This run uses the IHP SG13G2 PDK with a modified .lib file. The gates' delay, capacitance and power values were changed, so the results differ from those of the original IHP SG13G2. The other PDK files (.lef, .gds, wire RC) are unchanged.

[src/rtl/pipe_ctrl_pkg.sv]
// Shared definitions for the pipeline controller: stall encodings,
// stage indices and multi-cycle sequencer states.
`ifndef InstAddrBus
`define InstAddrBus 31:0
`endif

package pipe_ctrl_pkg;

   localparam int ST_PC  = 0;
   localparam int ST_IF  = 1;
   localparam int ST_ID  = 2;
   localparam int ST_EX  = 3;
   localparam int ST_MEM = 4;
   localparam int ST_WB  = 5;

   localparam logic [5:0] STALL_NONE = 6'b000000;
   localparam logic [5:0] STALL_IF   = 6'b000011;
   localparam logic [5:0] STALL_ID   = 6'b000111;
   localparam logic [5:0] STALL_EX   = 6'b001111;
   localparam logic [5:0] STALL_MEM  = 6'b011111;

   typedef enum logic {
      IDLE    = 1'b0,
      MC_BUSY = 1'b1
   } mc_state_t;

endpackage

[src/rtl/pipe_mc_counter.sv]
// Loadable countdown for multi-cycle EX operations; holds while MEM
// stalls and flags the final cycle.
module pipe_mc_counter #(
   parameter int W = 6
) (
   input  logic         clk,
   input  logic         rst,
   input  logic         load,
   input  logic [W-1:0] load_val,
   input  logic         hold,
   input  logic         clear,
   output logic [W-1:0] count,
   output logic         last
);

   always_ff @(posedge clk or posedge rst) begin
      if (rst) begin
         count <= '0;
      end else if (clear) begin
         count <= '0;
      end else if (load) begin
         count <= load_val;
      end else if (!hold && count != '0) begin
         count <= count - W'(1);
      end
   end

   assign last = (count == W'(1));

endmodule

[src/rtl/pipe_ctrl.sv]
// Central pipeline controller: stall vector, multi-cycle EX sequencing,
// deferred branch kill and exception flush.
`ifndef InstAddrBus
`define InstAddrBus 31:0
`endif

module pipe_ctrl
   import pipe_ctrl_pkg::*;
#(
   parameter int MC_CNT_W = 6,
   parameter int PERF_W   = 32
) (
   input  logic                clk,
   input  logic                rst,
   input  logic                stallreq_if,
   input  logic                stallreq_id,
   input  logic                stallreq_mem,
   input  logic                mc_start,
   input  logic [MC_CNT_W-1:0] mc_len,
   input  logic                br_req,
   input  logic                exc_req,
   input  logic [`InstAddrBus] exc_pc,
   output logic [5:0]          stall,
   output logic                br,
   output logic                flush,
   output logic [`InstAddrBus] new_pc,
   output logic                mc_busy,
   output logic                mc_done,
   output logic [PERF_W-1:0]   stall_cnt
);

   mc_state_t           state;
   logic                br_pend;
   logic [MC_CNT_W-1:0] count;
   logic                last;
   logic                issue;
   logic                mc_load;
   logic [5:0]          stall_raw;

   assign issue   = (state == IDLE) && mc_start
                    && (mc_len >= MC_CNT_W'(2));
   assign mc_load = issue && !exc_req;

   always_comb begin
      stall_raw = STALL_NONE;
      if (exc_req)
         stall_raw = STALL_NONE;
      else if (stallreq_mem)
         stall_raw = STALL_MEM;
      else if (state == MC_BUSY && !last)
         stall_raw = STALL_EX;
      else if (issue)
         stall_raw = STALL_EX;
      else if (stallreq_id)
         stall_raw = STALL_ID;
      else if (stallreq_if)
         stall_raw = STALL_IF;
   end

   // Outputs are forced quiet while reset is held, independent of inputs.
   assign stall   = rst ? STALL_NONE : stall_raw;
   assign flush   = !rst && exc_req;
   assign new_pc  = flush ? exc_pc : '0;
   assign br      = !rst && (br_req || br_pend)
                    && !stall[ST_IF] && !flush;
   assign mc_busy = (state == MC_BUSY);
   assign mc_done = !rst && (state == MC_BUSY) && last
                    && !stallreq_mem && !exc_req;

   pipe_mc_counter #(
      .W(MC_CNT_W)
   ) u_cnt (
      .clk      (clk),
      .rst      (rst),
      .load     (mc_load),
      .load_val (mc_len - MC_CNT_W'(1)),
      .hold     (stallreq_mem),
      .clear    (exc_req),
      .count    (count),
      .last     (last)
   );

   always_ff @(posedge clk or posedge rst) begin
      if (rst) begin
         state <= IDLE;
      end else if (exc_req) begin
         state <= IDLE;
      end else begin
         unique case (state)
            IDLE:    if (mc_load) state <= MC_BUSY;
            MC_BUSY: if (mc_done) state <= IDLE;
            default: state <= IDLE;
         endcase
      end
   end

   // A branch seen while only IF is held waits here; when ID is also
   // frozen the branch is re-presented, so it is not captured.
   always_ff @(posedge clk or posedge rst) begin
      if (rst) begin
         br_pend <= 1'b0;
      end else if (flush || br) begin
         br_pend <= 1'b0;
      end else if (br_req && stall[ST_IF] && !stall[ST_ID]) begin
         br_pend <= 1'b1;
      end
   end

   always_ff @(posedge clk or posedge rst) begin
      if (rst) begin
         stall_cnt <= '0;
      end else if (stall != STALL_NONE && stall_cnt != '1) begin
         stall_cnt <= stall_cnt + PERF_W'(1);
      end
   end

endmodule

[config.mk]
export PLATFORM = ihp-sg13g2
export DESIGN_NAME = pipe_ctrl
export DESIGN_NICKNAME = d
export VERILOG_FILES = /design/src/rtl/pipe_ctrl_pkg.sv /design/src/rtl/pipe_mc_counter.sv /design/src/rtl/pipe_ctrl.sv
export SDC_FILE = /design/constraint.sdc
export NUM_CORES = 1
export LEC_CHECK = 0
export ABC_CLOCK_PERIOD_IN_PS = 2110
export BUFFER_PORTS_ARGS = -buffer_cell sg13g2_buf_4
export CAP_MARGIN = 20
export CORE_MARGIN = 17
export CORE_UTILIZATION = 45
export DETAILED_ROUTE_END_ITERATION = 16
export GPL_ROUTABILITY_DRIVEN = 0
export LIB_FILES = /design/modified/sg13g2_stdcell_typ_1p20V_25C.lib
export PLACE_DENSITY = 0.78
export SETUP_SLACK_MARGIN = 0.15
export SYNTH_ARGS = -nofsm -noshare
export SYNTH_HDL_FRONTEND = slang
export SYNTH_SLANG_ARGS = --single-unit
[constraint.sdc]
create_clock -name clk -period 2.11 [get_ports clk]
set_clock_uncertainty 0.1 [all_clocks]
set_input_delay 0.422 -clock clk [delete_from_list [all_inputs] [get_ports clk]]
set_output_delay 0.422 -clock clk [all_outputs]
set_load 0.02 [all_outputs]
[ihp-sg13g2_excerpts/config.mk]
# Some lines of ihp-sg13g2/config.mk
# A value set with ?= is a default, which the design's own settings replace.
export DONT_USE_CELLS += \
sg13g2_lgcp_1 \
sg13g2_sighold \
sg13g2_slgcp_1 \
sg13g2_dfrbp_2
export IO_PLACER_V ?= Metal2
export IO_PLACER_H ?= Metal3
export CORE_MARGIN ?= 17.5
export PLACE_DENSITY ?= 0.65
export MIN_ROUTING_LAYER    ?= Metal2
export MAX_ROUTING_LAYER    ?= Metal5
[ihp-sg13g2_excerpts/tech.lef]
# Some lines of ihp-sg13g2/lef/sg13g2_tech.lef
LAYER Metal1
  TYPE ROUTING ;
  DIRECTION HORIZONTAL ;
  PITCH 0.42 ;
  WIDTH 0.16 ;
END Metal1
LAYER Metal2
  TYPE ROUTING ;
  DIRECTION VERTICAL ;
  PITCH 0.48 ;
  WIDTH 0.20 ;
END Metal2
LAYER Metal3
  TYPE ROUTING ;
  DIRECTION HORIZONTAL ;
  PITCH 0.42 ;
  WIDTH 0.20 ;
END Metal3
LAYER Metal4
  TYPE ROUTING ;
  DIRECTION VERTICAL ;
  PITCH 0.48 ;
  WIDTH 0.20 ;
END Metal4
LAYER Metal5
  TYPE ROUTING ;
  DIRECTION HORIZONTAL ;
  PITCH 0.42 ;
  WIDTH 0.20 ;
END Metal5
# Some lines of ihp-sg13g2/lef/sg13g2_stdcell.lef
SITE CoreSite
  CLASS CORE ;
  SIZE 0.48 BY 3.78 ;
END CoreSite
[ihp-sg13g2_excerpts/setRC.tcl]
# Some lines of ihp-sg13g2/setRC.tcl
# kohm/um and pF/um, for estimates until the routed wires are extracted.
set_layer_rc -layer Metal2 -resistance 2.53519E-03 -capacitance 1.69121E-04
set_layer_rc -layer Metal3 -resistance 1.54329E-03 -capacitance 1.82832E-04
set_layer_rc -layer Metal4 -resistance 6.31424E-04 -capacitance 1.66454E-04
set_layer_rc -layer Metal5 -resistance 6.84051E-04 -capacitance 8.57431E-05
set_wire_rc -signal -resistance 2.07259E-03 -capacitance 1.73072E-04
set_wire_rc -clock -resistance 2.48603E-03 -capacitance 1.44812E-04
[ihp-sg13g2_excerpts/modified/cells.lib]
/* modified .lib (not the original values) */
/* An excerpt, not the whole library; the values are the modified ones that the flow read. It holds,
   for a selection of cell families, the type with the most instances after synthesis of the first
   run. It also covers part of the worst setup path after synthesis of the first run. Some of that
   path's arcs have their delay table, with only the index points near the path's slews and loads.
   Where several tables fit an arc's edges, the slowest sets its delay; tables that set no delay on
   this path are left out. The other tables are samples, cut to their first index points. Other
   cells, attributes and tables are omitted. */
/* /design/modified/sg13g2_stdcell_typ_1p20V_25C.lib (modified) */
library (sg13g2_stdcell_typ_1p20V_25C) {
  delay_model : table_lookup;
  capacitive_load_unit (1,pf);
  leakage_power_unit : "1pW";
  time_unit : "1ns";
  voltage_unit : "1V";
  nom_voltage : 1.2;
  power_lut_template (POWER_7x7ds1) {
    variable_1 : input_transition_time;
    variable_2 : total_output_net_capacitance;
  }
  lu_table_template (TIMING_DELAY_7x7ds1) {
    variable_1 : input_net_transition;
    variable_2 : total_output_net_capacitance;
  }
  power_lut_template (passive_POWER_7x1ds1) {
    variable_1 : input_transition_time;
  }
  cell (sg13g2_a21oi_1) {
    area : 9.072;
    cell_leakage_power : 164.847;
    pin (Y) {
      direction : "output";
      function : "!((A1*A2)+B1)";
    }
    pin (A1) {
      direction : "input";
      capacitance : 0.00274267;
    }
    pin (A2) {
      direction : "input";
      capacitance : 0.00277504;
    }
    pin (B1) {
      direction : "input";
      capacitance : 0.00261924;
    }
  }
  cell (sg13g2_a221oi_1) {
    area : 14.5152;
    pin (Y) {
      direction : "output";
      function : "!((A1*A2)+(B1*B2)+C1)";
      timing () {
        related_pin : "A2";
        timing_sense : negative_unate;
        timing_type : combinational;
        when : "(A1 * B1 * !B2 * !C1)";
        cell_rise (TIMING_DELAY_7x7ds1) {
          index_1 ("0.0186, 0.0966");
          index_2 ("0.001, 0.0234, 0.039");
          values ( \
            "0.119807, 0.321462, 0.460064", \
            "0.150377, 0.353301, 0.492112" \
          );
        }
      }
    }
    pin (A1) {
      direction : "input";
      capacitance : 0.00269956;
    }
    pin (A2) {
      direction : "input";
      capacitance : 0.00273225;
    }
    pin (B1) {
      direction : "input";
      capacitance : 0.00266132;
    }
    pin (B2) {
      direction : "input";
      capacitance : 0.00274874;
    }
    pin (C1) {
      direction : "input";
      capacitance : 0.00259887;
    }
  }
  cell (sg13g2_and2_1) {
    area : 9.072;
    cell_leakage_power : 97.7031;
    pin (X) {
      direction : "output";
      function : "(A*B)";
      timing () {
        related_pin : "A";
        timing_sense : positive_unate;
        timing_type : combinational;
        cell_rise (TIMING_DELAY_7x7ds1) {
          index_1 ("0.0186, 0.0966");
          index_2 ("0.001, 0.0234");
          values ( \
            "0.0716013, 0.145889", \
            "0.106366, 0.181705" \
          );
        }
      }
      internal_power () {
        related_pin : "B";
        rise_power (POWER_7x7ds1) {
          index_1 ("0.0186, 0.0966, 0.174");
          index_2 ("0.001, 0.0234");
          values ( \
            "0.00635702, 0.00668444", \
            "0.00615646, 0.00644956", \
            "0.00611993, 0.00636425" \
          );
        }
      }
    }
    pin (A) {
      direction : "input";
      capacitance : 0.00200862;
    }
    pin (B) {
      direction : "input";
      capacitance : 0.00200353;
    }
  }
  cell (sg13g2_buf_1) {
    area : 7.2576;
    cell_leakage_power : 157.753;
    pin (X) {
      direction : "output";
      function : "A";
    }
    pin (A) {
      direction : "input";
      capacitance : 0.00194652;
    }
  }
  cell (sg13g2_buf_8) {
    area : 23.5872;
    pin (X) {
      direction : "output";
      function : "A";
      timing () {
        related_pin : "A";
        timing_sense : positive_unate;
        timing_type : combinational;
        cell_rise (TIMING_DELAY_7x7ds1) {
          index_1 ("0.0186, 0.0966, 0.174, 0.3294");
          index_2 ("0.001, 0.1872");
          values ( \
            "0.0748663, 0.172473", \
            "0.125529, 0.224711", \
            "0.15849, 0.260303", \
            "0.206151, 0.313945" \
          );
        }
      }
    }
    pin (A) {
      direction : "input";
      capacitance : 0.00736657;
    }
  }
  cell (sg13g2_dfrbpq_1) {
    area : 48.9888;
    cell_leakage_power : 377.782;
    pin (Q) {
      direction : "output";
      function : "IQ";
      timing () {
        related_pin : "CLK";
        timing_sense : non_unate;
        timing_type : rising_edge;
        cell_rise (TIMING_DELAY_7x7ds1) {
          index_1 ("0.0186, 0.0966, 0.174");
          index_2 ("0.001, 0.0234, 0.039");
          values ( \
            "0.173506, 0.245927, 0.294008", \
            "0.21521, 0.288269, 0.336479", \
            "0.243703, 0.316628, 0.364825" \
          );
        }
      }
    }
    pin (CLK) {
      direction : "input";
      capacitance : 0.00238192;
      internal_power () {
        rise_power (passive_POWER_7x1ds1) {
          index_1 ("0.0186, 0.0966");
          values ( \
            "0.0144713, 0.0139653" \
          );
        }
      }
    }
    pin (D) {
      direction : "input";
      capacitance : 0.00122087;
    }
    pin (RESET_B) {
      direction : "input";
      capacitance : 0.00437453;
    }
    ff (IQ,IQN) {
      clear : "RESET_B'";
      clocked_on : "CLK";
      next_state : "D";
    }
  }
  cell (sg13g2_inv_1) {
    area : 5.4432;
    cell_leakage_power : 71.1936;
    pin (Y) {
      direction : "output";
      function : "!(A)";
      timing () {
        related_pin : "A";
        timing_sense : negative_unate;
        timing_type : combinational;
        cell_rise (TIMING_DELAY_7x7ds1) {
          index_1 ("0.0186, 0.0966");
          index_2 ("0.001, 0.0234, 0.039");
          values ( \
            "0.031464, 0.129892, 0.19605", \
            "0.0609451, 0.19489, 0.263683" \
          );
        }
      }
    }
    pin (A) {
      direction : "input";
      capacitance : 0.00249468;
    }
  }
  cell (sg13g2_mux2_1) {
    area : 18.144;
    cell_leakage_power : 167.511;
    pin (X) {
      direction : "output";
      function : "(!S*A0)+(S*A1)";
      timing () {
        related_pin : "A0";
        timing_sense : positive_unate;
        timing_type : combinational;
        cell_rise (TIMING_DELAY_7x7ds1) {
          index_1 ("0.0186, 0.0966, 0.174");
          index_2 ("0.001, 0.0234, 0.039");
          values ( \
            "0.128308, 0.243, 0.315092", \
            "0.185985, 0.301217, 0.373466", \
            "0.225233, 0.341916, 0.414397" \
          );
        }
      }
    }
    pin (A0) {
      direction : "input";
      capacitance : 0.00197419;
    }
    pin (A1) {
      direction : "input";
      capacitance : 0.00204807;
    }
    pin (S) {
      direction : "input";
      capacitance : 0.00358572;
    }
  }
  cell (sg13g2_nand2_1) {
    area : 7.2576;
    cell_leakage_power : 74.746;
    pin (Y) {
      direction : "output";
      function : "!(A*B)";
      timing () {
        related_pin : "B";
        timing_sense : negative_unate;
        timing_type : combinational;
        cell_fall (TIMING_DELAY_7x7ds1) {
          index_1 ("0.174, 0.3294, 0.6408");
          index_2 ("0.001, 0.0234");
          values ( \
            "0.116135, 0.308284", \
            "0.144963, 0.38871", \
            "0.183258, 0.513853" \
          );
        }
      }
    }
    pin (A) {
      direction : "input";
      capacitance : 0.00199129;
    }
    pin (B) {
      direction : "input";
      capacitance : 0.0020549;
    }
  }
  cell (sg13g2_nor2_2) {
    area : 10.8864;
    pin (Y) {
      direction : "output";
      function : "!(A+B)";
      timing () {
        related_pin : "B";
        timing_sense : negative_unate;
        timing_type : combinational;
        cell_fall (TIMING_DELAY_7x7ds1) {
          index_1 ("0.0186, 0.0966");
          index_2 ("0.0234, 0.039");
          values ( \
            "0.0614174, 0.0839208", \
            "0.112294, 0.141178" \
          );
        }
      }
    }
    pin (A) {
      direction : "input";
      capacitance : 0.00470069;
    }
    pin (B) {
      direction : "input";
      capacitance : 0.0045395;
    }
  }
  cell (sg13g2_nor3_1) {
    area : 9.072;
    pin (Y) {
      direction : "output";
      function : "!(A+B+C)";
      timing () {
        related_pin : "B";
        timing_sense : negative_unate;
        timing_type : combinational;
        cell_rise (TIMING_DELAY_7x7ds1) {
          index_1 ("0.0186, 0.0966, 0.174");
          index_2 ("0.001, 0.0234");
          values ( \
            "0.0920142, 0.348513", \
            "0.124463, 0.385573", \
            "0.145026, 0.419422" \
          );
        }
      }
    }
    pin (A) {
      direction : "input";
      capacitance : 0.00243889;
    }
    pin (B) {
      direction : "input";
      capacitance : 0.00244803;
    }
    pin (C) {
      direction : "input";
      capacitance : 0.002348;
    }
  }
  cell (sg13g2_nor4_1) {
    area : 10.8864;
    cell_leakage_power : 79.8094;
    pin (Y) {
      direction : "output";
      function : "!(A+B+C+D)";
      timing () {
        related_pin : "A";
        timing_sense : negative_unate;
        timing_type : combinational;
        cell_rise (TIMING_DELAY_7x7ds1) {
          index_1 ("0.0186, 0.0966");
          index_2 ("0.001, 0.0234, 0.039");
          values ( \
            "0.149472, 0.493557, 0.730101", \
            "0.182098, 0.527188, 0.764331" \
          );
        }
      }
    }
    pin (A) {
      direction : "input";
      capacitance : 0.00241927;
    }
    pin (B) {
      direction : "input";
      capacitance : 0.00243243;
    }
    pin (C) {
      direction : "input";
      capacitance : 0.00240759;
    }
    pin (D) {
      direction : "input";
      capacitance : 0.0022944;
    }
  }
  cell (sg13g2_o21ai_1) {
    area : 9.072;
    cell_leakage_power : 145.636;
    pin (Y) {
      direction : "output";
      function : "!((A1+A2)*B1)";
      timing () {
        related_pin : "A1";
        timing_sense : negative_unate;
        timing_type : combinational;
        cell_rise (TIMING_DELAY_7x7ds1) {
          index_1 ("0.0186, 0.0966");
          index_2 ("0.001, 0.0234");
          values ( \
            "0.0802098, 0.268352", \
            "0.114418, 0.307238" \
          );
        }
      }
    }
    pin (A1) {
      direction : "input";
      capacitance : 0.00293325;
    }
    pin (A2) {
      direction : "input";
      capacitance : 0.00290632;
    }
    pin (B1) {
      direction : "input";
      capacitance : 0.00279238;
    }
  }
  cell (sg13g2_or2_1) {
    area : 9.072;
    cell_leakage_power : 104.554;
    pin (X) {
      direction : "output";
      function : "(A+B)";
      timing () {
        related_pin : "A";
        timing_sense : positive_unate;
        timing_type : combinational;
        cell_rise (TIMING_DELAY_7x7ds1) {
          index_1 ("0.0186, 0.0966, 0.174");
          index_2 ("0.001, 0.0234, 0.039");
          values ( \
            "0.102024, 0.221437, 0.300051", \
            "0.16929, 0.289651, 0.36836", \
            "0.21267, 0.334604, 0.413239" \
          );
        }
      }
    }
    pin (A) {
      direction : "input";
      capacitance : 0.00165406;
    }
    pin (B) {
      direction : "input";
      capacitance : 0.00153907;
    }
  }
  cell (sg13g2_tielo) {
    area : 7.2576;
    cell_leakage_power : 53.2202;
    pin (L_LO) {
      direction : "output";
      function : "0";
    }
  }
  cell (sg13g2_xor2_1) {
    area : 14.5152;
    cell_leakage_power : 208.843;
    pin (X) {
      direction : "output";
      function : "(A^B)";
      timing () {
        related_pin : "A";
        timing_sense : non_unate;
        timing_type : combinational;
        cell_rise (TIMING_DELAY_7x7ds1) {
          index_1 ("0.0186, 0.0966, 0.174");
          index_2 ("0.001, 0.0234");
          values ( \
            "0.0751695, 0.244054", \
            "0.111795, 0.286422", \
            "0.134208, 0.322086" \
          );
        }
      }
      internal_power () {
        related_pin : "B";
        rise_power (POWER_7x7ds1) {
          index_1 ("0.0186, 0.0966, 0.174");
          index_2 ("0.001, 0.0234");
          values ( \
            "0.00675361, 0.00635567", \
            "0.00609129, 0.00603853", \
            "0.00594336, 0.00596349" \
          );
        }
      }
    }
    pin (A) {
      direction : "input";
      capacitance : 0.00551546;
    }
    pin (B) {
      direction : "input";
      capacitance : 0.00493019;
    }
  }
}
# results with the modified .lib
* Word-level counts from Yosys, hierarchy flattened
Cells that the tools add are included.
Storage, ports and cells: register bits 40, bits of input ports 46
Operators by class: add/sub/neg operators 3, bitwise logic cells 1, mux-type cells 17, reductions and logical operators 29, order comparisons 1, eq/ne operators 2
Operators by type and width (number):
- two-way mux 6 bit | 6
- adder 32 x 1 -> 32 bit (second input constant) | 1
- two-way mux 32 bit | 1
- inequality test 32 bit (second input constant) | 1
- logical AND 1 bit | 16
- nonzero test 6 bit | 2
- subtractor 6 x 1 -> 6 bit (second input constant) | 2
- two-way mux 4 bit | 2
- zero test 1 bit | 7
- equality test 6 x 1 -> 1 bit (second input constant) | 1
- greater-or-equal comparator 6 x 2 -> 1 bit (second input constant) | 1
- two-way mux 1 bit | 5
- two-way mux 3 bit | 1
- nonzero test 3 bit | 1
- logical OR 1 bit | 2
- two-way mux 2 bit | 1
- case mux 1 bit (2 select lines) | 1
- nonzero test 2 bit | 1
- NOT 1 bit | 1

* Depth between registers and ports, before layout
Gate-level depths: netlist of the first run.
depth in word-level cells 13, mapped depth 7

* Modules after synthesis
A second synthesis of the first run with hierarchy kept.
Unflattened totals: cell total of the unflattened synthesis 284, area total of the unflattened synthesis 4447.1 µm²
By module, submodules not included:
- pipe_ctrl | area an instance 3726.8 µm², cells an instance 236, times used 1
- pipe_mc_counter | area an instance 720.3 µm², cells an instance 48, times used 1

* Worst setup path before layout of the first run
No wires, ideal clock.
path type in2out, start input port mc_len[2], end output port br, slack -89 ps, data required time 1588 ps, stages 7, data arrival time 1677 ps, cell sequence nor4_1 -> nand2_1 -> a221oi_1 -> buf_8 -> buf_8 -> nor2_2 -> nor3_1
Between the ends: longest elaborated chain between the ends 10
Ends and longest elaborated chain:
- from (decl) | RTL line pipe_ctrl.sv:19 | input logic [MC_CNT_W-1:0] mc_len,
- greater-or-equal comparator 6 x 2 -> 1 bit | RTL line pipe_ctrl.sv:41 | && (mc_len >= MC_CNT_W'(2));
- logical AND 1 bit | RTL line pipe_ctrl.sv:41
- two-way mux 4 bit | RTL line pipe_ctrl.sv:52 | else if (issue)
- two-way mux 4 bit | RTL line pipe_ctrl.sv:50 | else if (state == MC_BUSY && !last)
- two-way mux 6 bit | RTL line pipe_ctrl.sv:48 | else if (stallreq_mem)
- two-way mux 6 bit | RTL line pipe_ctrl.sv:46 | if (exc_req)
- two-way mux 6 bit | RTL line pipe_ctrl.sv:61 | assign stall = rst ? STALL_NONE : stall_raw;
- zero test 1 bit | RTL line pipe_ctrl.sv:65 | && !stall[ST_IF] && !flush;
- logical AND 1 bit (2 in series) | RTL line pipe_ctrl.sv:65
- to (decl) | RTL line pipe_ctrl.sv:24 | output logic br,
Every way passes these cells.

* Worst setup path in the final report of the first run
start register u_cnt.count[2], end output port br
Between the ends: longest elaborated chain between the ends 10
Ends and longest elaborated chain:
- from (decl) | RTL line pipe_mc_counter.sv:12 | output logic [W-1:0] count,
- from (signal assigned) | RTL line pipe_mc_counter.sv:22 | count <= load_val;
- from (signal assigned) | RTL line pipe_mc_counter.sv:24 | count <= count - W'(1);
- equality test 6 x 1 -> 1 bit | RTL line pipe_mc_counter.sv:28 | assign last = (count == W'(1));
- zero test 1 bit | RTL line pipe_ctrl.sv:50
- logical AND 1 bit | RTL line pipe_ctrl.sv:50
- two-way mux 4 bit | RTL line pipe_ctrl.sv:50
- two-way mux 6 bit | RTL line pipe_ctrl.sv:48
- two-way mux 6 bit | RTL line pipe_ctrl.sv:46
- two-way mux 6 bit | RTL line pipe_ctrl.sv:61
- zero test 1 bit | RTL line pipe_ctrl.sv:65
- logical AND 1 bit (2 in series) | RTL line pipe_ctrl.sv:65
Every way passes these cells.

* Cells and area after synthesis of the first run, for the excerpt's cell types
Instances and area:
- dfrbpq_1 | number 40, area of all instances 1959.6 µm²
- and2_1 | number 37, area of all instances 335.7 µm²
- xor2_1 | number 27, area of all instances 391.9 µm²
- nor4_1 | number 27, area of all instances 293.9 µm²
- nand2_1 | number 18, area of all instances 130.6 µm²
- nor3_1 | number 13, area of all instances 117.9 µm²
- inv_1 | number 12, area of all instances 65.3 µm²
- buf_1 | number 11, area of all instances 79.8 µm²
- a21oi_1 | number 8, area of all instances 72.6 µm²
- o21ai_1 | number 6, area of all instances 54.4 µm²
- buf_8 | number 4, area of all instances 94.3 µm²
- or2_1 | number 4, area of all instances 36.3 µm²
- mux2_1 | number 3, area of all instances 54.4 µm²
- a221oi_1 | number 2, area of all instances 29.0 µm²
- nor2_2 | number 1, area of all instances 10.9 µm²
- tielo | number 1, area of all instances 7.3 µm²
- types not in the excerpt (16) | number 75, area of all instances 838.2 µm²
- total | number 289, area of all instances 4572.3 µm²

* Worst setup path after synthesis of the first run, arc by arc
No wires, ideal clock.
Launch: path type in2out, arrival at the input port 0.4220 ns
Arcs:
- nor4_1 | arc A to Y, edges fall to rise, input slew 0.0000 ns, fanout 2, load capacitance 0.0050 pF, arc delay 0.2024 ns, output arrival 0.6244 ns
- nand2_1 | arc B to Y, edges rise to fall, input slew 0.1862 ns, fanout 2, load capacitance 0.0047 pF, arc delay 0.1505 ns, output arrival 0.7748 ns
- a221oi_1 | arc A2 to Y, edges fall to rise, input slew 0.0921 ns, fanout 1, load capacitance 0.0075 pF, arc delay 0.2074 ns, output arrival 0.9822 ns
- buf_8 | arc A to X, edges rise to rise, input slew 0.1709 ns, fanout 6, load capacitance 0.0312 pF, arc delay 0.1737 ns, output arrival 1.1559 ns
- buf_8 | arc A to X, edges rise to rise, input slew 0.0480 ns, fanout 10, load capacitance 0.0265 pF, arc delay 0.1075 ns, output arrival 1.2634 ns
- nor2_2 | arc B to Y, edges rise to fall, input slew 0.0375 ns, fanout 3, load capacitance 0.0244 pF, arc delay 0.0753 ns, output arrival 1.3386 ns
- nor3_1 | arc B to Y, edges fall to rise, input slew 0.0795 ns, fanout 1, load capacitance 0.0200 pF, arc delay 0.3380 ns, output arrival 1.6766 ns
At the end point: data arrival time 1.6766 ns, data required time 1.5880 ns, slack -0.0886 ns

# results with the modified .lib
==> results.yml, run 1 <==
timing:
  min_period_over_period_pct: 106
  relSlewSlack_pct: 79.7
  holdWs_ns: 0.243
  finalSetupTns_ns: -0.538
  period_minus_slack_ns: 2.23
  maxSlewViolCount: 0
  finalHoldViolCount: 0
  clock.fmax_mhz: 449
  worst_pin_slew_ns: 0.509
  layout_setup_ws_ns: -0.117
  rsz0062_at_grt: "yes"
  drv_fanout: 0
  setup_viol_count_final: 12
final_layout:
  drive_gt1_share_pct: 40.2
  finalNetCount: 484
  area_growth_pct: 54.9
  fillers: 446
  fin_area_mm2: 0.00708
  n_antenna_cell: 0
  final_cells: 443
route:
  wl_per_cell_um: 27.0
  finalWirelength_um: 12000
  metal2Wirelength_um: 7220
  vias_per_cell: 5.91
  dr.first_iter.drc_count: 194
  route.detailed.drc: 0
  wl_metal4_um: 291
  postRouteAntennaNets: 0
  wl_metal3_um: 4450
  drt-pass1-iter-count: 4
  routed-via-count: 2619
placed_design:
  portBuffers: 118
  dpl.cell_count: 416
  place_area_mm2: 0.00630
  dp_hpwl_um: 9260
cts:
  ctsHoldBuffers: 0
  cts.clk_slew.worst_paths_ns: 0.06
  clock_sinks: 40
  cts_max_level: 3
  clockBufferDepth: 2
  clock_latency_ns: 0.32
  cts-root-buf: "buf_4"
  cts_made_buffers: 9
  tritoncts: "done"
job:
  drv_cap: 0
synthesis:
  ys_ff_latch: 40
  yosysUniqueCellTypes: 32
  syn_nets: 335
  yosysSeqAreaShare_pct: 42.9
  yosysWarnings: 1
  synth.avg_cell_area_um2: 15.8
  syn_area_mm2: 0.00457
  synth_cells: 289
floorplanning:
  core_area_mm2: 0.00986
  die_w_um: 135
  die-area_mm2: 0.0182
  ioPinCount: 120
  rows: 26
  num_tap_cells: 0
  die_h_um: 135
  start_util_pct: 46.4
power:
  p_per_area_mw_per_mm2: 336
  swShare_pct: 18.2
  vdd_drop_max_mv: 5.90
  seqPwrFrac_pct: 65.4
  p_int_w: 0.00194
  power_frac_clock_pct: 15.7
  power_frac_comb_pct: 18.9
  total_power_w: 0.00238
  power_switching_w: 0.000434
  p_leak_nw: 244
grt:
  grt-ovfl-total: 0
  grt_util_all_layers_pct: 9.24
  grt_pass1_vias: 2636
  antenna_found_initial: 0
  grt_pass1_wl_um: 18300
  grt_max_degree: 9
setup_path:
  cp.arrival_ns: 1.70
  critPathMaxFanout: 2
  worstPathRequired_ns: 1.59
  critPathLaunchType: "flip-flop"
  critical_path_class: "reg -> out"
  cp-end-kind: "output pin"
  rrSetupSlack_ns: -0.03
worst_hold_path:
  hold_class: "reg -> reg"
status:
  status: "finished with violations"
  violations: "setup timing"
what timing repair did:
action / in CTS / in global routing
hold endpoints to repair: 0 / 0
pin swaps: 65 / 32
endpoints found under the setup margin: 30 / 48
gates resized for setup: 47 / 6
setup buffers: 8 / 3
through the flow:
stage | setup WS, ns | util, %
final | -0.117 | 71.8
after global routing | -0.249 | 71.8
after CTS | -0.0683 | 71.1
after detailed placement | 0.0131 | 63.9
after global placement | 0.0535 | 63.9
after floorplan | 0.0696 | -
power by group through the flow:
stage	registers (W)	clock network, W	logic, W
floorplan	0.00160	0	0.000158
global placement	0.00157	0	0.000404
detailed placement	0.00157	0	0.000412
CTS	0.00155	0.000382	0.000444
global route	0.00156	0.000417	0.000486
finish	0.00156	0.000372	0.000450
state kept, by name, summed over array words and instances, names as in the netlist:
name and cells:
stall_cnt 32, u_cnt.count 6, br_pend 1, mc_busy 1
critical path, cell delays in order, from the launching register on:
cell and delay, ns:
dfrbpq_2 0.22, nor4_2 0.24, nand4_1 0.32, a221oi_1 0.23, nor2_2 0.10, nor3_2 0.13, buf_8 0.15
synthesized netlist by cell type, drive strengths merged:
cell type | number | area [um2]
xnor2 | 6 | 87.1
nor2 | 13 | 98.0
nand3 | 11 | 99.8
and3 | 4 | 50.8
nor4 | 30 | 359
a221oi | 2 | 29.0
xor2 | 27 | 392
buf | 22 | 243
nand4 | 13 | 142
nor3 | 13 | 118
or3 | 2 | 25.4
dfrbpq | 40 | 1960
mux2 | 3 | 54.4
or4 | 1 | 14.5
inv | 12 | 65.3
nor2b | 3 | 27.2
a21o | 1 | 12.7
nand2 | 18 | 131
o21ai | 6 | 54.4
a21oi | 8 | 72.6
a22oi | 1 | 10.8
and4 | 8 | 116
tielo | 1 | 7.26
or2 | 4 | 36.3
and2 | 37 | 336
nand3b | 1 | 12.7
nand2b | 2 | 18.1
final timing paths:
| kind | start | depth (start not counted) | end |
|---|---|---|---|
| setup / recovery | u_cnt.count[2] | 6 | br |
| hold / removal | stall_cnt[23] | 1 | stall_cnt[23] |
| setup reg to reg | u_cnt.count[2] | 11 | stall_cnt[7] |
| hold reg to reg | stall_cnt[23] | 1 | stall_cnt[23] |
| max in group asynchronous | rst | 4 | stall_cnt[3] |
| min in group asynchronous | rst | 2 | br_pend |
cell type report:
class	count	area, um2	area share [%]
Multi-Input combinational cell	214	2620	37.0
Sequential cell	40	1970	27.7
Tie cell	1	7.26	0.102
Timing Repair Buffer	160	2240	31.7
Inverter	12	67.1	0.948
Clock buffer	16	181	2.56
cell families (layout without fill, tap and decap cells):
kind of cell,count (synthesis),count (layout),share of synthesized area [%]
buffers and inverters,34,188,6.75
AND/OR/NAND/NOR,160,160,34.6
multiplexers,3,3,1.19
other,1,1,0.159
flip-flops,40,40,42.9
XOR/XNOR,33,33,10.5
AO/OA/AOI/OAI,18,18,3.93
cell usage in the layout (no fill, tap or decap), drive strengths merged, types with 3 or more instances in the layout:
master and n:
inv 12, nor3 13, dfrbpq 40, or2 4, o21ai 6, and3 4
buf 176, nor4 30, nand4 13, xor2 27, nor2b 3, and2 37
nand3 11, mux2 3, xnor2 6, nor2 13, nand2 18, and4 8
a21oi 8
metal layers:
layer   up-vias  GRT usage [%]  share of wire [%]
Metal1     1343              -                  -
Metal2     1206           25.9                 60
Metal3       70           12.4                 37
Metal4        0          0.338                2.4
Metal5        -              0                  0
(Power assumes the default switching activity.)
==> inputs of run 2 (changes only) <==
--- a/config.mk
+++ b/config.mk
@@ -13,8 +13,10 @@
 export DETAILED_ROUTE_END_ITERATION = 16
 export GPL_ROUTABILITY_DRIVEN = 0
 export LIB_FILES = /design/modified/sg13g2_stdcell_typ_1p20V_25C.lib
-export PLACE_DENSITY = 0.78
+export PLACE_DENSITY = 0.79
 export SETUP_SLACK_MARGIN = 0.15
+export SLEW_MARGIN = 25
 export SYNTH_ARGS = -nofsm -noshare
 export SYNTH_HDL_FRONTEND = slang
+export SYNTH_HIERARCHICAL = 1
 export SYNTH_SLANG_ARGS = --single-unit
# results with the modified .lib
==> run 2 against run 1 <==
The run still ends with setup timing unresolved. Area after synthesis fell by 2.7%. Sequential share of layout area increased by 0.48 points. Die area is 2.1% lower. Register-to-register slack lost 0.21 ns. Critical path type is now reg -> reg. Worst setup slack got worse by 0.13 ns. Flip-flop and latch count is the same. Cell area fell by 1.9%. Highest routed layer is now Metal5.
==> results.yml, run 2 <==
floorplanning:
  start_util_pct: 47.6
  ioPinCount: 120
  rows: 25
  core_area_mm2: 0.00934
  die_h_um: 133
  num_tap_cells: 0
  die-area_mm2: 0.0178
  die_w_um: 133
cts:
  cts_max_level: 3
  clock_latency_ns: 0.31
  tritoncts: "done"
  cts-root-buf: "buf_4"
  clockBufferDepth: 2
  cts.clk_slew.worst_paths_ns: 0.06
  clock_sinks: 40
  cts_made_buffers: 9
  ctsHoldBuffers: 0
setup_path:
  cp-end-kind: "flip-flop"
  critPathMaxFanout: 4
  r2r-end: "br_pend"
  r2r-start: "u_cnt/count[3]"
  cp.arrival_ns: 2.42
  critical_path_class: "reg -> reg"
  critPathLaunchType: "flip-flop"
  rrSetupSlack_ns: -0.24
  worstPathRequired_ns: 2.17
  worst-r2r-cell-count: 14
power:
  vdd_drop_max_mv: 4.88
  total_power_w: 0.00237
  p_per_area_mw_per_mm2: 341
  p_leak_nw: 224
timing:
  relSlewSlack_pct: 88.4
  holdWs_ns: 0.204
  layout_setup_ws_ns: -0.243
  period_minus_slack_ns: 2.35
  rsz0062_at_grt: "yes"
  clock.fmax_mhz: 425
  setup_viol_count_final: 7
  drv_fanout: 0
  worst_pin_slew_ns: 0.291
  min_period_over_period_pct: 112
  finalHoldViolCount: 0
  maxSlewViolCount: 0
synthesis:
  yosysUniqueCellTypes: 33
  synth.area.top_cells: "dfrbpq_1 (44%), xnor2_1 (7.8%), and2_1 (7.5%)"
  yosysSeqAreaShare_pct: 44.1
  synth_top_area_share_pct: 44.1
  post-synth-top-count-cell: "dfrbpq_1"
  syn_area_mm2: 0.00445
  yosysWarnings: 4
  yosysTopAreaCell: "dfrbpq_1"
  synth_cells: 284
  syn_nets: 330
  synthTopCellsByCount: "dfrbpq_1 (40), and2_1 (37), xnor2_1 (24)"
  ys_ff_latch: 40
  synth.avg_cell_area_um2: 15.7
  synth_ff_type: "dfrbpq_1"
final_layout:
  fin_area_mm2: 0.00695
  layout_common_cells: "buf_4 (122), buf_1 (46), dfrbpq_1 (39)"
  top_regs: "stall_cnt: 32 flops, u_cnt/count: 6 flops"
  drive_gt1_share_pct: 38.1
  n_antenna_cell: 0
  largest_register: "stall_cnt"
  largest_reg_flops: 32
  final_cells: 462
  layout_commonest_cell: "buf_4"
  area_growth_pct: 56.3
  fillers: 407
  finalNetCount: 503
route:
  wl_metal4_um: 257
  vias_per_cell: 5.73
  route.detailed.drc: 0
  routed-via-count: 2646
  dr.first_iter.drc_count: 175
  postRouteAntennaNets: 0
  wl_metal3_um: 4440
  metal2Wirelength_um: 7120
  drt-pass1-iter-count: 4
  finalWirelength_um: 11800
  highest-signal-layer: "Metal5"
  wl_per_cell_um: 25.6
grt:
  grt_util_all_layers_pct: 8.93
  grt_pass1_vias: 2608
  grt_max_degree: 9
  grt_pass1_wl_um: 17600
  antenna_found_initial: 0
  grt-ovfl-total: 0
placed_design:
  place_area_mm2: 0.00633
  dp_hpwl_um: 9300
  dpl.cell_count: 425
  portBuffers: 118
status:
  status: "finished with violations"
  violations: "setup timing"
worst_hold_path:
  hold_class: "in -> reg"
  min_to: "mc_busy"
  min_from: "exc_req"
  min_path_cells: 2
job:
  drv_cap: 0
[run 2: worst max-delay path by stage]
stage / start / to / slack [ns] / cells past startpoint
after global routing: u_cnt/count[3] / br_pend / -0.41 / 14
final: u_cnt/count[3] / br_pend / -0.24 / 14
after floorplan: u_cnt/count[3] / br / 0.09 / 9
after CTS: u_cnt/count[2] / br / -0.16 / 8
after global placement: stall_cnt[10] / stall_cnt[28] / 0.10 / 5
after detailed placement: u_cnt/count[3] / stall_cnt[24] / 0.02 / 9
[run 2: area by class of cell]
type	count	area (um2)	area share, %
repair buffers	178	2330	33.5
inverters	15	87.1	1.25
tie cells	1	7.26	0.104
flip-flops and latches	40	1960	28.2
multi-input cells	212	2390	34.4
clock buffers	16	181	2.61
[run 2: worst max-delay path, stage by stage, from the launching register on]
cell,delay (ns)
dfrbpq_2,0.23
or4_1,0.41
nor3_2,0.14
nor2b_2,0.08
buf_1,0.10
buf_2,0.12
nor3_2,0.13
buf_1,0.15
buf_2,0.11
buf_2,0.09
buf_2,0.09
buf_2,0.11
nand2_2,0.10
nand3b_1,0.11
nand3_1,0.14
[run 2: power breakdown]
part           internal (W)  switching, W
registers           0.00148     0.0000401
logic              0.000263      0.000218
clock network      0.000208      0.000163
total               0.00195      0.000422
[run 2: stage by stage]
stage               utilization, %  setup WS (ns)  TNS [ns]
global route                  74.4         -0.409     -2.52
global placement              67.7          0.104         0
detailed placement            67.7         0.0183         0
finish                        74.4         -0.243     -1.09
CTS                           72.2         -0.163    -0.604
floorplan                        -         0.0929         0
[run 2: logic make-up after synthesis]
kind of cell           count (synthesis)  synth area share, %
XOR/XNOR                              29                 9.47
buffers and inverters                 31                 4.86
AO/OA/AOI/OAI                         25                 5.92
multiplexers                           5                 2.04
other                                  1                0.163
flip-flops                            40                 44.1
AND/OR/NAND/NOR                      153                 33.5
[run 2: metal layers]
layer,vias up,track usage (%)
Metal5,-,0
Metal4,2,0
Metal3,67,12.9
Metal2,1215,24.2
Metal1,1362,-
[run 2: timing repair]
action                     in CTS  in global routing
resized for setup              20                 24
setup buffers                  15                  6
setup endpoints to repair      43                 38
pin swaps                      11                 21
==> inputs of run 3 (changes only) <==
--- a/config.mk
+++ b/config.mk
@@ -8,15 +8,15 @@
 export ABC_CLOCK_PERIOD_IN_PS = 2110
 export BUFFER_PORTS_ARGS = -buffer_cell sg13g2_buf_4
 export CAP_MARGIN = 20
+export CORE_ASPECT_RATIO = 0.8
 export CORE_MARGIN = 17
 export CORE_UTILIZATION = 45
 export DETAILED_ROUTE_END_ITERATION = 16
 export GPL_ROUTABILITY_DRIVEN = 0
 export LIB_FILES = /design/modified/sg13g2_stdcell_typ_1p20V_25C.lib
-export PLACE_DENSITY = 0.79
+export PLACE_DENSITY = 0.78
 export SETUP_SLACK_MARGIN = 0.15
 export SLEW_MARGIN = 25
 export SYNTH_ARGS = -nofsm -noshare
 export SYNTH_HDL_FRONTEND = slang
-export SYNTH_HIERARCHICAL = 1
 export SYNTH_SLANG_ARGS = --single-unit
# results with the modified .lib
==> run 3 against run 2 <==
The flow still finishes with violations (setup timing). Sequential share of layout area increased by 1.5 points. Cell area decreased by 4.8%. Utilization decreased by 6.6 points. Combinational power decreased by 11%. Register-to-register slack improved by 0.35 ns. First-iteration DRC count decreased by 44%. Critical path depth decreased by 7. Critical path type is now reg -> out.
==> results.yml, run 3 (same netlist as run 1, synthesis figures left out) <==
placed_design:
  pre_cts_ws_ns: -0.0690
  portBuffers: 118
  dp_hpwl_um: 9610
grt:
  antenna_found_initial: 0
  grt_pass1_vias: 2702
  grt_util_all_layers_pct: 8.80
  grt_max_degree: 9
  grt-ovfl-total: 0
  grt_pass1_wl_um: 18100
route:
  wl_metal4_um: 117
  drt-pass1-iter-count: 4
  wl_metal3_um: 5950
  postRouteAntennaNets: 0
  vias_per_cell: 5.65
  metal2Wirelength_um: 5750
  finalWirelength_um: 11800
  routed-via-count: 2487
  wl_per_cell_um: 26.9
  highest-signal-layer: "Metal4"
  dr.first_iter.drc_count: 98
  route.detailed.drc: 0
final_layout:
  largest_register: "stall_cnt"
  drive_gt1_share_pct: 33.6
  layout_common_cells: "buf_4 (128), buf_1 (38), and2_1 (37), dfrbpq_1 (37), xor2_1 (27)"
  final_util_pct: 67.8
  n_antenna_cell: 0
  layout_commonest_cell: "buf_4"
  finalNetCount: 481
  area_growth_pct: 44.7
  largest_reg_flops: 32
  top_regs: "stall_cnt: 32 flops, u_cnt.count: 6 flops"
timing:
  rsz0062_at_grt: "yes"
  relSlewSlack_pct: 83.1
  drv_fanout: 0
  layout_setup_ws_ns: -0.0987
  worst_pin_slew_ns: 0.423
  period_minus_slack_ns: 2.21
  clock.fmax_mhz: 453
  setup_viol_count_final: 5
  finalHoldViolCount: 0
  min_period_over_period_pct: 105
  maxSlewViolCount: 0
cts:
  cts-root-buf: "buf_4"
  tritoncts: "done"
  ctsHoldBuffers: 0
  cts_max_level: 3
  clockBufferDepth: 2
  clock_sinks: 40
  clock_latency_ns: 0.31
  cts.clk_slew.worst_paths_ns: 0.06
  cts_made_buffers: 9
power:
  total_power_w: 0.00235
  vdd_drop_max_mv: 3.46
  swShare_pct: 18.0
  p_per_area_mw_per_mm2: 355
  p_int_w: 0.00193
  power_frac_clock_pct: 15.8
  power_switching_w: 0.000423
  seqPwrFrac_pct: 66.1
  p_leak_nw: 253
  power_frac_comb_pct: 18.1
setup_path:
  slowest_delay_ns: 0.22
  slowest_stage: "dfrbpq_2"
  cp-end-kind: "output pin"
  worst-r2r-cell-count: 9
  path_cells: "nor4_2 -> nand4_1 -> buf_1 -> a221oi_1 -> nor2_2 -> nor3_2 -> buf_8"
  worstPathRequired_ns: 1.59
  cp.arrival_ns: 1.69
  critPathMaxFanout: 2
  r2r-end: "stall_cnt[30]"
  critPathLaunchType: "flip-flop"
  rrSetupSlack_ns: 0.11
  critical_path_class: "reg -> out"
  r2r-start: "u_cnt.count[3]"
status:
  status: "finished with violations"
  violations: "setup timing"
floorplanning:
  die-area_mm2: 0.0182
  core_area_mm2: 0.00977
  ioPinCount: 120
  rows: 23
  start_util_pct: 46.8
  num_tap_cells: 0
  die_w_um: 147
  die_h_um: 124
worst_hold_path:
  min_to: "stall_cnt[22]"
  hold_class: "reg -> reg"
  min_from: "stall_cnt[22]"
  min_path_cells: 1
job:
  drv_cap: 0
==> run 3: timing repair <==
| item | in CTS | in global routing |
|---|---|---|
| setup buffers | 5 | 3 |
| resized for setup | 7 | 11 |
| pin swaps | 5 | 3 |
| endpoints found under the setup margin | 36 | 39 |
==> run 3: area by class of cell <==
| class | count | area, um2 |
|---|---|---|
| fillers | 480 | 3150 |
| multi-input cells | 214 | 2340 |
| repair buffers | 157 | 2060 |
| flip-flops and latches | 40 | 1970 |
| clock buffers | 16 | 181 |
| inverters | 12 | 67.1 |
| tie cells | 1 | 7.26 |
==> run 3: critical path, delay by kind of cell (launching register included) <==
family	cells	cell delay, ns
flops	1	0.22
compound gates	1	0.18
buf+inv	2	0.34
simple gates	4	0.65
==> run 3: how the worst max path moves through the flow <==
stage	from	end	slack [ns]	depth (start not counted)
floorplan	u_cnt.count[4]	br	0.07	7
global placement	stallreq_mem	stall_cnt[4]	0.02	8
detailed placement	stallreq_mem	stall_cnt[3]	-0.07	8
CTS	u_cnt.count[3]	br	-0.09	6
global route	u_cnt.count[3]	br	-0.31	7
finish	u_cnt.count[3]	br	-0.1	7
==> run 3: power by group through the flow <==
stage	Clock [W]	Combinational, W	Sequential, W
finish	0.000372	0.000426	0.00155
global route	0.000410	0.000460	0.00156
CTS	0.000381	0.000424	0.00155
detailed placement	0	0.000415	0.00157
global placement	0	0.000405	0.00157
floorplan	0	0.000158	0.00160
==> run 3: per-stage QoR <==
stage	instance area, um2	hold WS [ns]	instances	TNS (ns)
6_report	6620	0.235	440	-0.396
5_1_grt	6620	0.260	440	-2.05
4_1_cts	6540	0.241	437	-0.330
3_5_place_dp	6290	0.223	416	-0.628
3_3_place_gp	6290	0.220	416	0
2_1_floorplan	4630	0.248	289	0
==> run 3: metal layers <==
metal | global-route usage, % | vias to the layer above
Metal1 | - | 1332
Metal3 | 16.0 | 26
Metal2 | 19.6 | 1129
Metal5 | 0 | -
Metal4 | 0 | 0
